===== config.mk =====
export PLATFORM = asap7
export DESIGN_NAME = vram_scanout
export DESIGN_NICKNAME = d
export VERILOG_FILES = /design/src/rtl/vram_video_pkg.sv /design/src/rtl/raster_timing.sv /design/src/rtl/vram_scanout.sv
export SDC_FILE = /design/constraint.sdc
export NUM_CORES = 1
export LEC_CHECK = 0
export BUFFER_PORTS_ARGS = -buffer_cell BUFx2_ASAP7_75t_R
export CORE_UTILIZATION = 50
export CORNER = BC
export CTS_CLUSTER_SIZE = 8
export DETAILED_ROUTE_END_ITERATION = 16
export PLACE_DENSITY = 0.7
export SLEW_MARGIN = 20
export SYNTH_ARGS = -nofsm -noshare
export SYNTH_HDL_FRONTEND = slang
export SYNTH_SLANG_ARGS = --single-unit

===== constraint.sdc =====
# times in ps, capacitances in fF
create_clock -name clk -period 210 [get_ports clk]
set_input_delay 0 -clock clk [delete_from_list [all_inputs] [get_ports clk]]
set_output_delay 0 -clock clk [all_outputs]
set_load 0.5 [all_outputs]

===== src/rtl/vram_video_pkg.sv =====
// Shared video/VRAM constants: framebuffer geometry, default 640x480 raster
// timing, window offset helper, default palette and the pipeline flag bundle.
package vram_video_pkg;

    // VRAM geometry, shared with the CPU and the VRAM wrapper.
    localparam int VRAM_W = 128;
    localparam int VRAM_H = 64;
    localparam int PIX_W  = 2;
    localparam int HPOS_W = 7;
    localparam int VPOS_W = 6;

    // Raster counters are 10 bits wide; every supported total fits in 1024.
    localparam int CNT_W = 10;
    localparam int RGB_W = 12;

    // Default 640x480 timing.
    localparam int DEF_H_VIS  = 640;
    localparam int DEF_H_FP   = 16;
    localparam int DEF_H_SYNC = 96;
    localparam int DEF_H_BP   = 48;
    localparam int DEF_V_VIS  = 480;
    localparam int DEF_V_FP   = 10;
    localparam int DEF_V_SYNC = 2;
    localparam int DEF_V_BP   = 33;
    localparam int DEF_H_TOTAL = DEF_H_VIS + DEF_H_FP + DEF_H_SYNC + DEF_H_BP;
    localparam int DEF_V_TOTAL = DEF_V_VIS + DEF_V_FP + DEF_V_SYNC + DEF_V_BP;

    // Default palette (RGB444) and border colour.
    localparam logic [RGB_W-1:0] DEF_PAL0   = 12'h000;
    localparam logic [RGB_W-1:0] DEF_PAL1   = 12'h0F0;
    localparam logic [RGB_W-1:0] DEF_PAL2   = 12'h0F0;
    localparam logic [RGB_W-1:0] DEF_PAL3   = 12'hFFF;
    localparam logic [RGB_W-1:0] DEF_BORDER = 12'h111;

    // Offset that centres a span of 'span' pixels inside 'vis' pixels.
    function automatic int win_off(input int vis, input int span);
        return (vis - span) / 2;
    endfunction

    // Per-pixel flags carried down the pipeline next to the VRAM access.
    typedef struct packed {
        logic vis;
        logic in_win;
        logic hs;
        logic vs;
    } flags_t;

endpackage


===== src/rtl/raster_timing.sv =====
// Raster timing generator: clock divider, horizontal/vertical counters and the
// combinational visible/sync flags decoded from the current counter values.
module raster_timing
    import vram_video_pkg::*;
#(
    parameter int CLK_DIV = 1,
    parameter int H_VIS   = DEF_H_VIS,
    parameter int H_FP    = DEF_H_FP,
    parameter int H_SYNC  = DEF_H_SYNC,
    parameter int H_BP    = DEF_H_BP,
    parameter int V_VIS   = DEF_V_VIS,
    parameter int V_FP    = DEF_V_FP,
    parameter int V_SYNC  = DEF_V_SYNC,
    parameter int V_BP    = DEF_V_BP
) (
    input  logic             clk,
    input  logic             rst_n,
    output logic [CNT_W-1:0] h_cnt,
    output logic [CNT_W-1:0] v_cnt,
    output logic             frame_wrap,
    output logic             vis,
    output logic             hs_act,
    output logic             vs_act
);

    localparam int DIV_W = (CLK_DIV > 1) ? $clog2(CLK_DIV) : 1;

    localparam logic [DIV_W-1:0] DIV_LAST = DIV_W'(CLK_DIV - 1);
    localparam logic [CNT_W-1:0] H_LAST   = CNT_W'(H_VIS + H_FP + H_SYNC + H_BP - 1);
    localparam logic [CNT_W-1:0] V_LAST   = CNT_W'(V_VIS + V_FP + V_SYNC + V_BP - 1);
    localparam logic [CNT_W-1:0] H_VIS_C  = CNT_W'(H_VIS);
    localparam logic [CNT_W-1:0] V_VIS_C  = CNT_W'(V_VIS);
    localparam logic [CNT_W-1:0] HS_BEG   = CNT_W'(H_VIS + H_FP);
    localparam logic [CNT_W-1:0] HS_END   = CNT_W'(H_VIS + H_FP + H_SYNC);
    localparam logic [CNT_W-1:0] VS_BEG   = CNT_W'(V_VIS + V_FP);
    localparam logic [CNT_W-1:0] VS_END   = CNT_W'(V_VIS + V_FP + V_SYNC);

    logic [DIV_W-1:0] div_cnt;
    logic             step;
    logic             h_last;
    logic             v_last;

    assign step   = (div_cnt == DIV_LAST);
    assign h_last = (h_cnt == H_LAST);
    assign v_last = (v_cnt == V_LAST);

    // Pixel divider: 'step' is high for one clk out of every CLK_DIV.
    always_ff @(posedge clk or negedge rst_n) begin
        if (!rst_n) begin
            div_cnt <= '0;
        end else if (step) begin
            div_cnt <= '0;
        end else begin
            div_cnt <= div_cnt + 1'b1;
        end
    end

    // Raster position: h wraps into v, both wrap together at end of frame.
    always_ff @(posedge clk or negedge rst_n) begin
        if (!rst_n) begin
            h_cnt <= '0;
            v_cnt <= '0;
        end else if (step) begin
            if (h_last) begin
                h_cnt <= '0;
                v_cnt <= v_last ? '0 : v_cnt + 1'b1;
            end else begin
                h_cnt <= h_cnt + 1'b1;
            end
        end
    end

    // Flags decoded from the counters; the consumer registers them.
    always_comb begin
        frame_wrap = step && h_last && v_last;
        vis        = (h_cnt < H_VIS_C) && (v_cnt < V_VIS_C);
        hs_act     = (h_cnt >= HS_BEG) && (h_cnt < HS_END);
        vs_act     = (v_cnt >= VS_BEG) && (v_cnt < VS_END);
    end

endmodule


===== src/rtl/vram_scanout.sv =====
// Display-side VRAM reader: maps raster position to VRAM coordinates, reads the
// synchronous RAM port and produces RGB444, DE and syncs through a 3-clk
// pipeline whose outputs stay mutually aligned.
module vram_scanout
    import vram_video_pkg::*;
#(
    parameter int               CLK_DIV  = 1,
    parameter int               H_VIS    = DEF_H_VIS,
    parameter int               H_FP     = DEF_H_FP,
    parameter int               H_SYNC   = DEF_H_SYNC,
    parameter int               H_BP     = DEF_H_BP,
    parameter int               V_VIS    = DEF_V_VIS,
    parameter int               V_FP     = DEF_V_FP,
    parameter int               V_SYNC   = DEF_V_SYNC,
    parameter int               V_BP     = DEF_V_BP,
    parameter int               SCALE    = 4,
    parameter int               SYNC_NEG = 1,
    parameter logic [RGB_W-1:0] PAL0     = DEF_PAL0,
    parameter logic [RGB_W-1:0] PAL1     = DEF_PAL1,
    parameter logic [RGB_W-1:0] PAL2     = DEF_PAL2,
    parameter logic [RGB_W-1:0] PAL3     = DEF_PAL3,
    parameter logic [RGB_W-1:0] BORDER   = DEF_BORDER
) (
    input  logic              clk,
    input  logic              rst_n,
    input  logic              hires,
    output logic [HPOS_W-1:0] vram_rd_hpos,
    output logic [VPOS_W-1:0] vram_rd_vpos,
    input  logic [PIX_W-1:0]  vram_rd_pixel,
    output logic              hsync,
    output logic              vsync,
    output logic              de,
    output logic [RGB_W-1:0]  rgb
);

    localparam int WIN_W  = VRAM_W * SCALE;
    localparam int WIN_H  = VRAM_H * SCALE;
    localparam int X_OFF  = win_off(H_VIS, WIN_W);
    localparam int Y_OFF  = win_off(V_VIS, WIN_H);
    localparam int SH_HI  = $clog2(SCALE);
    localparam int SH_LO  = SH_HI + 1;

    localparam logic [CNT_W-1:0] X_LO = CNT_W'(X_OFF);
    localparam logic [CNT_W-1:0] X_HI = CNT_W'(X_OFF + WIN_W);
    localparam logic [CNT_W-1:0] Y_LO = CNT_W'(Y_OFF);
    localparam logic [CNT_W-1:0] Y_HI = CNT_W'(Y_OFF + WIN_H);

    // Level driven on hsync/vsync while the pulse is not active.
    localparam logic SYNC_IDLE = (SYNC_NEG != 0);

    logic [CNT_W-1:0] h_cnt;
    logic [CNT_W-1:0] v_cnt;
    logic             frame_wrap;
    logic             vis;
    logic             hs_act;
    logic             vs_act;
    logic             hires_q;
    logic             in_win;
    logic [CNT_W-1:0] h_rel;
    logic [CNT_W-1:0] v_rel;
    flags_t           s0_flags;
    flags_t           s1_flags;
    flags_t           s2_flags;
    logic [RGB_W-1:0] pal_rgb;

    raster_timing #(
        .CLK_DIV (CLK_DIV),
        .H_VIS   (H_VIS),
        .H_FP    (H_FP),
        .H_SYNC  (H_SYNC),
        .H_BP    (H_BP),
        .V_VIS   (V_VIS),
        .V_FP    (V_FP),
        .V_SYNC  (V_SYNC),
        .V_BP    (V_BP)
    ) u_timing (
        .clk        (clk),
        .rst_n      (rst_n),
        .h_cnt      (h_cnt),
        .v_cnt      (v_cnt),
        .frame_wrap (frame_wrap),
        .vis        (vis),
        .hs_act     (hs_act),
        .vs_act     (vs_act)
    );

    // Window decode and window-relative coordinates at the counter stage.
    always_comb begin
        in_win   = (h_cnt >= X_LO) && (h_cnt < X_HI) && (v_cnt >= Y_LO) && (v_cnt < Y_HI);
        h_rel    = h_cnt - X_LO;
        v_rel    = v_cnt - Y_LO;
        s0_flags = '{vis: vis, in_win: in_win, hs: hs_act, vs: vs_act};
    end

    // Mode is only latched as the raster wraps to (0,0), so a frame never mixes modes.
    always_ff @(posedge clk or negedge rst_n) begin
        if (!rst_n) begin
            hires_q <= 1'b0;
        end else if (frame_wrap) begin
            hires_q <= hires;
        end
    end

    // S1: register the VRAM read address (held outside the window) and flags.
    always_ff @(posedge clk or negedge rst_n) begin
        if (!rst_n) begin
            vram_rd_hpos <= '0;
            vram_rd_vpos <= '0;
            s1_flags     <= '0;
        end else begin
            if (in_win) begin
                vram_rd_hpos <= hires_q ? HPOS_W'(h_rel >> SH_HI) : HPOS_W'(h_rel >> SH_LO);
                vram_rd_vpos <= hires_q ? VPOS_W'(v_rel >> SH_HI) : VPOS_W'(v_rel >> SH_LO);
            end
            s1_flags <= s0_flags;
        end
    end

    // S2: flags wait one clk while the RAM returns the pixel.
    always_ff @(posedge clk or negedge rst_n) begin
        if (!rst_n) begin
            s2_flags <= '0;
        end else begin
            s2_flags <= s1_flags;
        end
    end

    // Palette lookup on the returned VRAM pixel.
    always_comb begin
        pal_rgb = PAL0;
        case (vram_rd_pixel)
            2'd0:    pal_rgb = PAL0;
            2'd1:    pal_rgb = PAL1;
            2'd2:    pal_rgb = PAL2;
            default: pal_rgb = PAL3;
        endcase
    end

    // S3: all video outputs registered together so they stay aligned.
    always_ff @(posedge clk or negedge rst_n) begin
        if (!rst_n) begin
            hsync <= SYNC_IDLE;
            vsync <= SYNC_IDLE;
            de    <= 1'b0;
            rgb   <= '0;
        end else begin
            hsync <= s2_flags.hs ? ~SYNC_IDLE : SYNC_IDLE;
            vsync <= s2_flags.vs ? ~SYNC_IDLE : SYNC_IDLE;
            de    <= s2_flags.vis;
            if (!s2_flags.vis) begin
                rgb <= '0;
            end else if (!s2_flags.in_win) begin
                rgb <= BORDER;
            end else begin
                rgb <= pal_rgb;
            end
        end
    end

endmodule

======== Word-level counts from Yosys, hierarchy flattened ========
Index checks and enable logic that the tools add are counted.
word-level totals
  RAM bits ................................ 0
  latch bits .............................. 0
  memories ................................ 0
  output and inout bits ................... 28
  logic and storage cells ................. 59
  input port bits ......................... 5
  ROM bits ................................ 0
  flip-flop bits (word level) ............. 58
operators by class
  shifts and indexed selects .............. 0
  magnitude comparators ................... 10
  add/sub/neg operators ................... 5
  bitwise gates (word level) .............. 1
  reductions and logical operators ........ 11
  multipliers ............................. 0
  equal/unequal tests ..................... 4
  mux-type cells .......................... 10
  div/mod/pow operators ................... 0
operators with widths
  cell                   count
  $lt 10x10->1 const B   3
  $lt 10x9->1 const B    3
  $mux 12                2
  $pmux 12 s2            1
  $add 10x1->10 const B  2
  $eq 10x10->1 const B   2
  $ge 10x7->1 const B    2
  $mux 10                2
  $ge 10x10->1 const B   1
  $ge 10x9->1 const B    1
  $sub 10x7->10 const B  1
  $sub 9x7->9 const B    1
  $logic_and 1x1->1      8
  $mux 7                 1
  $mux 6                 1
  $mux 1                 3
  $eq 2x1->1 const B     1
  $eq 2x2->1 const B     1
  $logic_not 2->1        1
  $reduce_and 2->1       1
  $reduce_or 2->1        1
  $add 1x1->1 const B    1
  $not 1->1              1

======== Longest topological paths before layout ========
Gate-level depths: netlist (run 1).
  depth after elaboration ................. 5
  gate-level depth with buffers ........... 6
  mapped depth without buffers ............ 4

======== By module ========
A second synthesis (run 1) with hierarchy kept.
unflattened totals
  cells, all modules ...................... 268
  area total of the unflattened synthesis .. 38.695 um2
by module, submodules not included
  module         cells each  area each (um2)  instances  seq. area each (um2)
  vram_scanout   152         22.220           1          10.993
  raster_timing  116         16.475           1          7.582

======== Least setup slack after synthesis (run 1) ========
Ideal clock, no wire load.
  kind .................................... register to register
  start ................................... register u_timing.h_cnt[0]
  end ..................................... register u_timing.v_cnt[1]
  stages on the path, launching flop included .. 6
  arrival time ............................ 177.0 ps
  setup time .............................. 15.4 ps
  required time ........................... 194.6 ps
  path slack .............................. 17.6 ps
  period minus slack after synthesis ...... 192.4 ps
  buffers on the path ..................... 1
  cells stage by stage .................... DFFASRHQNx1 OR5x1 BUFx6f OR5x2 NOR2x2 XNOR2x1
between the ends
  word-level cells in the longest chain between the ends .. 2
RTL lines
  what                               RTL line             text
  start: declaration                 raster_timing.sv:18  output logic [CNT_W-1:0] h_cnt,
  start signal: assignment           raster_timing.sv:68  h_cnt <= h_cnt + 1'b1;
  $eq 10x10->1                       raster_timing.sv:44  assign h_last = (h_cnt == H_LAST);
  $reduce_and 2->1 (no source line)  -
  end signal: assignment             raster_timing.sv:66  v_cnt <= v_last ? '0 : v_cnt + 1'b1;
  end: declaration                   raster_timing.sv:19  output logic [CNT_W-1:0] v_cnt,
No other way between the ends.
A chain may end at the register's enable or synchronous reset.

======== Worst setup path after layout (run 1) ========
  start ................................... register u_timing.v_cnt[4]
  end ..................................... register vram_rd_vpos[2]
between the ends
  word-level cells in the longest chain between the ends .. 3
  elaborated cells between the ends (all ways) .. 6
  those cells by class .................... add/sub: 1; order compare: 2; mux: 1; reduce/logical: 2
RTL lines
  what                            RTL line             text
  $ge 10x7->1                     vram_scanout.sv:89   in_win = (h_cnt >= X_LO) && (h_cnt < X_HI) && (v_cnt >= Y_LO) && (v_cnt < Y_HI);
  $logic_and 1x1->1 (2 in a row)  vram_scanout.sv:89
  end signal: assignment          vram_scanout.sv:113  vram_rd_vpos <= hires_q ? VPOS_W'(v_rel >> SH_HI) : VPOS_W'(v_rel >> SH_LO);
  end: declaration                vram_scanout.sv:28   output logic [VPOS_W-1:0] vram_rd_vpos,
Several ways; a longest one is shown, not always the timed one.

==> results_dict.tcl, run 1 <==
set metrics [dict create \
    crit_chain "OA31x2, XNOR2x2, NOR3x2, OA21x2" \
    worst_ir_drop_vdd_uv 2742 \
    nNetsFinal 368 \
    worst_setup_path_end_kind "flip-flop" \
    clock_latency_ps 41 \
    cp_max_fo 14 \
    drt-initial-drc-count 83 \
    num-fill-cells 408 \
    first_pass_iters 3 \
    initial_core_util 0.5189 \
    async_flop_share 1.000 \
    via_count 2664 \
    htreeDepth 2 \
    yosys.area_share.adder 0 \
    worst_pin_slew_ps 77.49 \
    cts_resized 0 \
    final_area_um2 47.98 \
    min_period_ps 201.6 \
    fin_setup_tns_ps 0 \
    setup_slack_ps 8.351 \
    p_leak_nw 26.53 \
    syn_area_per_cell_um2 0.1519 \
    totalWireLength_um 688 \
    fp.dieH_um 10.94 \
    clkSlewWorstSetupHoldPaths_ps 33 \
    ys_seq_area_frac 0.4650 \
    cts_tree "done" \
    row_count 32 \
    cts-root-buf "BUFx2" \
    grt_start_max_net_pins 24 \
    status "finished clean" \
    mostFrequentLayoutCell "BUFx2" \
    antennaDiodeCount 0 \
    crit_type "reg2reg" \
    overflow 0 \
    finalMaxSlewViolations 0 \
    cts_buffers 5 \
    yosys_register_bits 49 \
    io_pins 33 \
    dp_hpwl_um 521.4 \
    viasPerCell 6.224 \
    rsz0062_at_grt "no" \
    synth_compound_area_frac 0.1515 \
    crit_family "flip-flops" \
    fin_skew_ps 3.982 \
    finalSetupViolations 0 \
    drtAntennaViolNets 0 \
    fmax_mhz 4959 \
    drv_cap 0 \
    p_per_area_mw_per_mm2 9284 \
    synth_xor_area_frac 0.06496 \
    ctsHoldBuffers 14 \
    syn2layout_area_growth_pct 20.11 \
    yosysUniqueCellTypes 39 \
    grt_pass1_wl_um 1159 \
    yosys.area_share.simple 0.2197 \
    crit_required_ps 239 \
    grt_pass1_vias 2476 \
    synth_comb_area_leader "simple AND/OR/NAND/NOR gates" \
    post-cts-setup-buffers 0 \
    die-area_um2 119.6 \
    path_buf_inv 0 \
    hold_class "in2async" \
    gp_congestion 0.5294 \
    max_stage_delay_ps 59 \
    final_cell_mix "52 x BUFx2, 49 x DFFASRHQNx1, 49 x TIEHIx1" \
    slowest_stage "DFFASRHQNx1" \
    yosys_warnings 1 \
    postPlaceCellArea_um2 46.06 \
    clock-sinks 49 \
    die_w_um 10.94 \
    route.detailed.drc 0 \
    crit_arrival_ps 230 \
    cts_buffer_depth 2 \
    io_buffers 32 \
    netlist_area_um2 39.95 \
    hold_viol_final 0 \
    coreArea_um2 76.98 \
    setup.worst_path.start_class "flip-flop" \
    netlist_instances 263 \
    slew_headroom 0.7578 \
    finalCritPeriodShare 0.9602 \
    drive_gt1_frac 0.3929 \
    gr-usage-all-layers 0.07293 \
    dp_worst_setup_slack_ps 13.52 \
    wire_per_inst_um 1.607 \
    power_w 0.0004455 \
    synth_flop_cell "DFFASRHQNx1" \
]
path summary, 6_finish.rpt:
path                                        start         endpoint  slack (ps)  cells after the start
worst max-delay path            u_timing.v_cnt[4]  vram_rd_vpos[2]           8                      4
worst min-delay path                        rst_n      s2_flags[1]           2                      5
worst max register to register  u_timing.v_cnt[4]  vram_rd_vpos[2]           8                      4
worst min register to register        s2_flags[1]            hsync          25                      0
max in group asynchronous                   rst_n            vsync         149                      5
min in group clk                 vram_rd_pixel[0]          rgb[10]           6                      5
sequential cells by signal (all words and copies together) (netlist names):
| register | count |
|---|---|
| u_timing.v_cnt | 10 |
| u_timing.h_cnt | 10 |
| rgb | 4 |
| vram_rd_hpos | 7 |
| hsync | 1 |
| vsync | 1 |
| vram_rd_vpos | 6 |
| s1_flags | 4 |
| hires_q | 1 |
| de | 1 |
| s2_flags | 4 |
tightest hold or removal path, cell delays in order:
cell and delay, ps:
BUFx2 10, BUFx2 11, BUFx2 11, BUFx2 16, BUFx3 22
synthesized netlist by cell type, types with 7 or more instances:
cell,n,area share
NOR2x1,7,0.015
OA21x2,11,0.028
BUFx2,15,0.027
OAI21x1,10,0.029
AND2x2,17,0.037
NAND2x1,7,0.015
XNOR2x2,8,0.032
DFFASRHQNx1,49,0.46
AND3x1,7,0.015
OR4x1,9,0.023
AO21x1,10,0.022
OR5x1,8,0.023
INVx1,39,0.043
OR3x1,9,0.020
final cells by class:
class	count	area [um^2]	area share
Clock buffer	8	0.9040	0.01884
Inverter	39	1.706	0.03555
Multi-Input combinational cell	150	17.42	0.3631
Sequential cell	49	18.57	0.3871
Tap cell	64	1.866	0.03889
Tie cell	49	2.143	0.04467
Timing Repair Buffer	69	5.365	0.1118
through the flow:
stage | std cells | utilization | hold WS [ps]
after floorplan | 311 | - | -25.79
after global placement | 406 | 0.5983 | 14.28
after detailed placement | 406 | 0.5983 | 14.16
after CTS | 428 | 0.6233 | 2.938
after global routing | 428 | 0.6233 | 2.468
final | 428 | 0.6233 | 1.852
routing by layer:
metal	vias to the layer above	GRT usage	routed length (um)
M7	-	0	0
M6	0	0	0
M5	0	0.01587	13
M4	16	0.02094	55
M3	124	0.1521	357
M2	1502	0.1657	261
M1	1022	-	-
where the power goes:
group          internal [W]  total (W)  switching [W]
clock              0.000103   0.000211       0.000108
sequential         0.000211   0.000211              0
combinational    0.00000568  0.0000233      0.0000176
total              0.000320   0.000445       0.000126
cells by family (layout without fill, tap and decap cells):
logic type	after synthesis	count (layout)
compound gates	48	48
xor+xnor	16	16
buf+inv	63	116
flops	49	49
other cells	1	49
simple gates	86	86
Note: power is estimated with default switching activity, not from simulation.
==> run 2: changes to the inputs <==
RECOVER_POWER = 25   (was not set)
==> run 2 against run 1 <==
Effect of this change: via count about the same; highest routed layer unchanged; count of clock-buffer cells in the layout unchanged; clock skew is essentially flat; fmax is 0.14% lower; critical path depth is the same; non-clock buffer count unchanged; die area unchanged.
==> results_dict.tcl, run 2 (synthesis gave the netlist of run 1 again) <==
set metrics [dict create \
    status "finished clean" \
    crit_family "flip-flops" \
    finalCritPeriodShare 0.9616 \
    slew_headroom 0.7580 \
    drtAntennaViolNets 0 \
    path_buf_inv 0 \
    cts_buffers 5 \
    ctsHoldBuffers 14 \
    worst_setup_path_end_kind "flip-flop" \
    via_count 2663 \
    drt-m2-wl_um 262 \
    dr_wl_m3_um 358 \
    cts_resized 0 \
    drive_gt1_frac 0.3929 \
    coreArea_um2 76.98 \
    mostFrequentLayoutCell "BUFx2" \
    syn2layout_area_growth_pct 20.04 \
    fp.dieH_um 10.94 \
    wire_per_inst_um 1.612 \
    first_pass_iters 3 \
    crit_type "reg2reg" \
    setup_slack_ps 8.060 \
    min_period_ps 201.9 \
    finalMaxSlewViolations 0 \
    cp_max_fo 14 \
    setup.worst_path.start_class "flip-flop" \
    clock-sinks 49 \
    htreeDepth 2 \
    hold_viol_final 0 \
    slowest_stage "DFFASRHQNx1" \
    worst_pin_slew_ps 77.45 \
    fin_cells 428 \
    io_pins 33 \
    final_area_um2 47.95 \
    rsz0062_at_grt "no" \
    dp_worst_setup_slack_ps 13.52 \
    gr-usage-all-layers 0.07293 \
    crit_required_ps 239 \
    cts_buffer_depth 2 \
    drv_cap 0 \
    postPlaceCellArea_um2 46.06 \
    p_leak_nw 26.48 \
    clkSlewWorstSetupHoldPaths_ps 31 \
    wl_m4_um 55 \
    globalRoutem2Util 0.1657 \
    post-cts-setup-buffers 0 \
    grt_start_max_net_pins 24 \
    grt-busiest-layer "M2" \
    max_stage_delay_ps 59 \
    grt_pass1_vias 2476 \
    overflow 0 \
    p_per_area_mw_per_mm2 9283 \
    row_count 32 \
    io_buffers 32 \
    place_inst 406 \
    crit_chain "OA31x2, XNOR2x2, NOR3x2, OA21x2" \
    route.detailed.drc 0 \
    dp_hpwl_um 521.4 \
    die-area_um2 119.6 \
    clock_latency_ps 41 \
    gp_congestion 0.5294 \
    totalWireLength_um 690 \
    fmax_mhz 4952 \
    viasPerCell 6.222 \
    grt_pass1_wl_um 1159 \
    worst_ir_drop_vdd_uv 2742 \
    fin_setup_tns_ps 0 \
    grt.m4_usage 0.02094 \
    crit_arrival_ps 231 \
    grtUsagem3 0.1521 \
    final_cell_mix "54 x BUFx2, 49 x DFFASRHQNx1, 49 x TIEHIx1" \
    reg.largest.list "u_timing.h_cnt (10), u_timing.v_cnt (10), vram_rd_hpos (7)" \
    cts-root-buf "BUFx2" \
    finalSetupViolations 0 \
    die_w_um 10.94 \
    fin_skew_ps 3.995 \
    hold_class "in2reg" \
    drt-initial-drc-count 70 \
    antennaDiodeCount 0 \
    cts_tree "done" \
    nNetsFinal 368 \
    initial_core_util 0.5189 \
]
-- run 2: cell types whose count changed in the layout (fill, tap and decap cells not counted) --
cell	before	now
BUFx2	52	54
BUFx3	23	21
-- run 2: final cells by class --
cell class                      count  area (um^2)
Tap cell                           64        1.866
Timing Repair Buffer               69        5.336
Multi-Input combinational cell    150        17.42
Sequential cell                    49        18.57
Fill cell                         406        29.03
Clock buffer                        8       0.9040
Inverter                           39        1.706
Tie cell                           49        2.143
-- run 2: metal layers --
metal	vias to the layer above	part of all wire
M3	121	0.52
M4	16	0.080
M5	0	0.019
M2	1504	0.38
M6	0	0
M1	1022	-
M7	-	0
-- run 2: final timing paths --
check / slack [ps] / cells after the start / start / endpoint
hold / removal: 6 / 5 / vram_rd_pixel[0] / rgb[10]
setup reg to reg: 8 / 4 / u_timing.v_cnt[4] / vram_rd_vpos[2]
max in group asynchronous: 149 / 5 / rst_n / vsync
min in group asynchronous: 6 / 5 / rst_n / s2_flags[1]
hold reg to reg: 25 / 0 / s2_flags[1] / hsync
setup / recovery: 8 / 4 / u_timing.v_cnt[4] / vram_rd_vpos[2]
-- run 2: through the flow --
stage            util  hold WS (ps)  power (W)
2_1_floorplan       -        -25.79  0.0002259
3_3_place_gp   0.5983         14.28  0.0002362
3_5_place_dp   0.5983         14.16  0.0002363
4_1_cts        0.6233         2.938  0.0004488
5_1_grt        0.6229         4.012  0.0004595
6_report       0.6229         5.684  0.0004452
-- run 2: worst min-delay path: stages --
cell	delay (ps)
BUFx2	11
BUFx2	12
BUFx2	14
AND3x1	11
BUFx2	12
-- run 2: where the power goes --
group / switching (W) / leakage, nW / internal, W
registers: 0 / 5.19 / 0.000211
logic: 0.0000176 / 20.6 / 0.00000538
clock network: 0.000108 / 0.718 / 0.000103
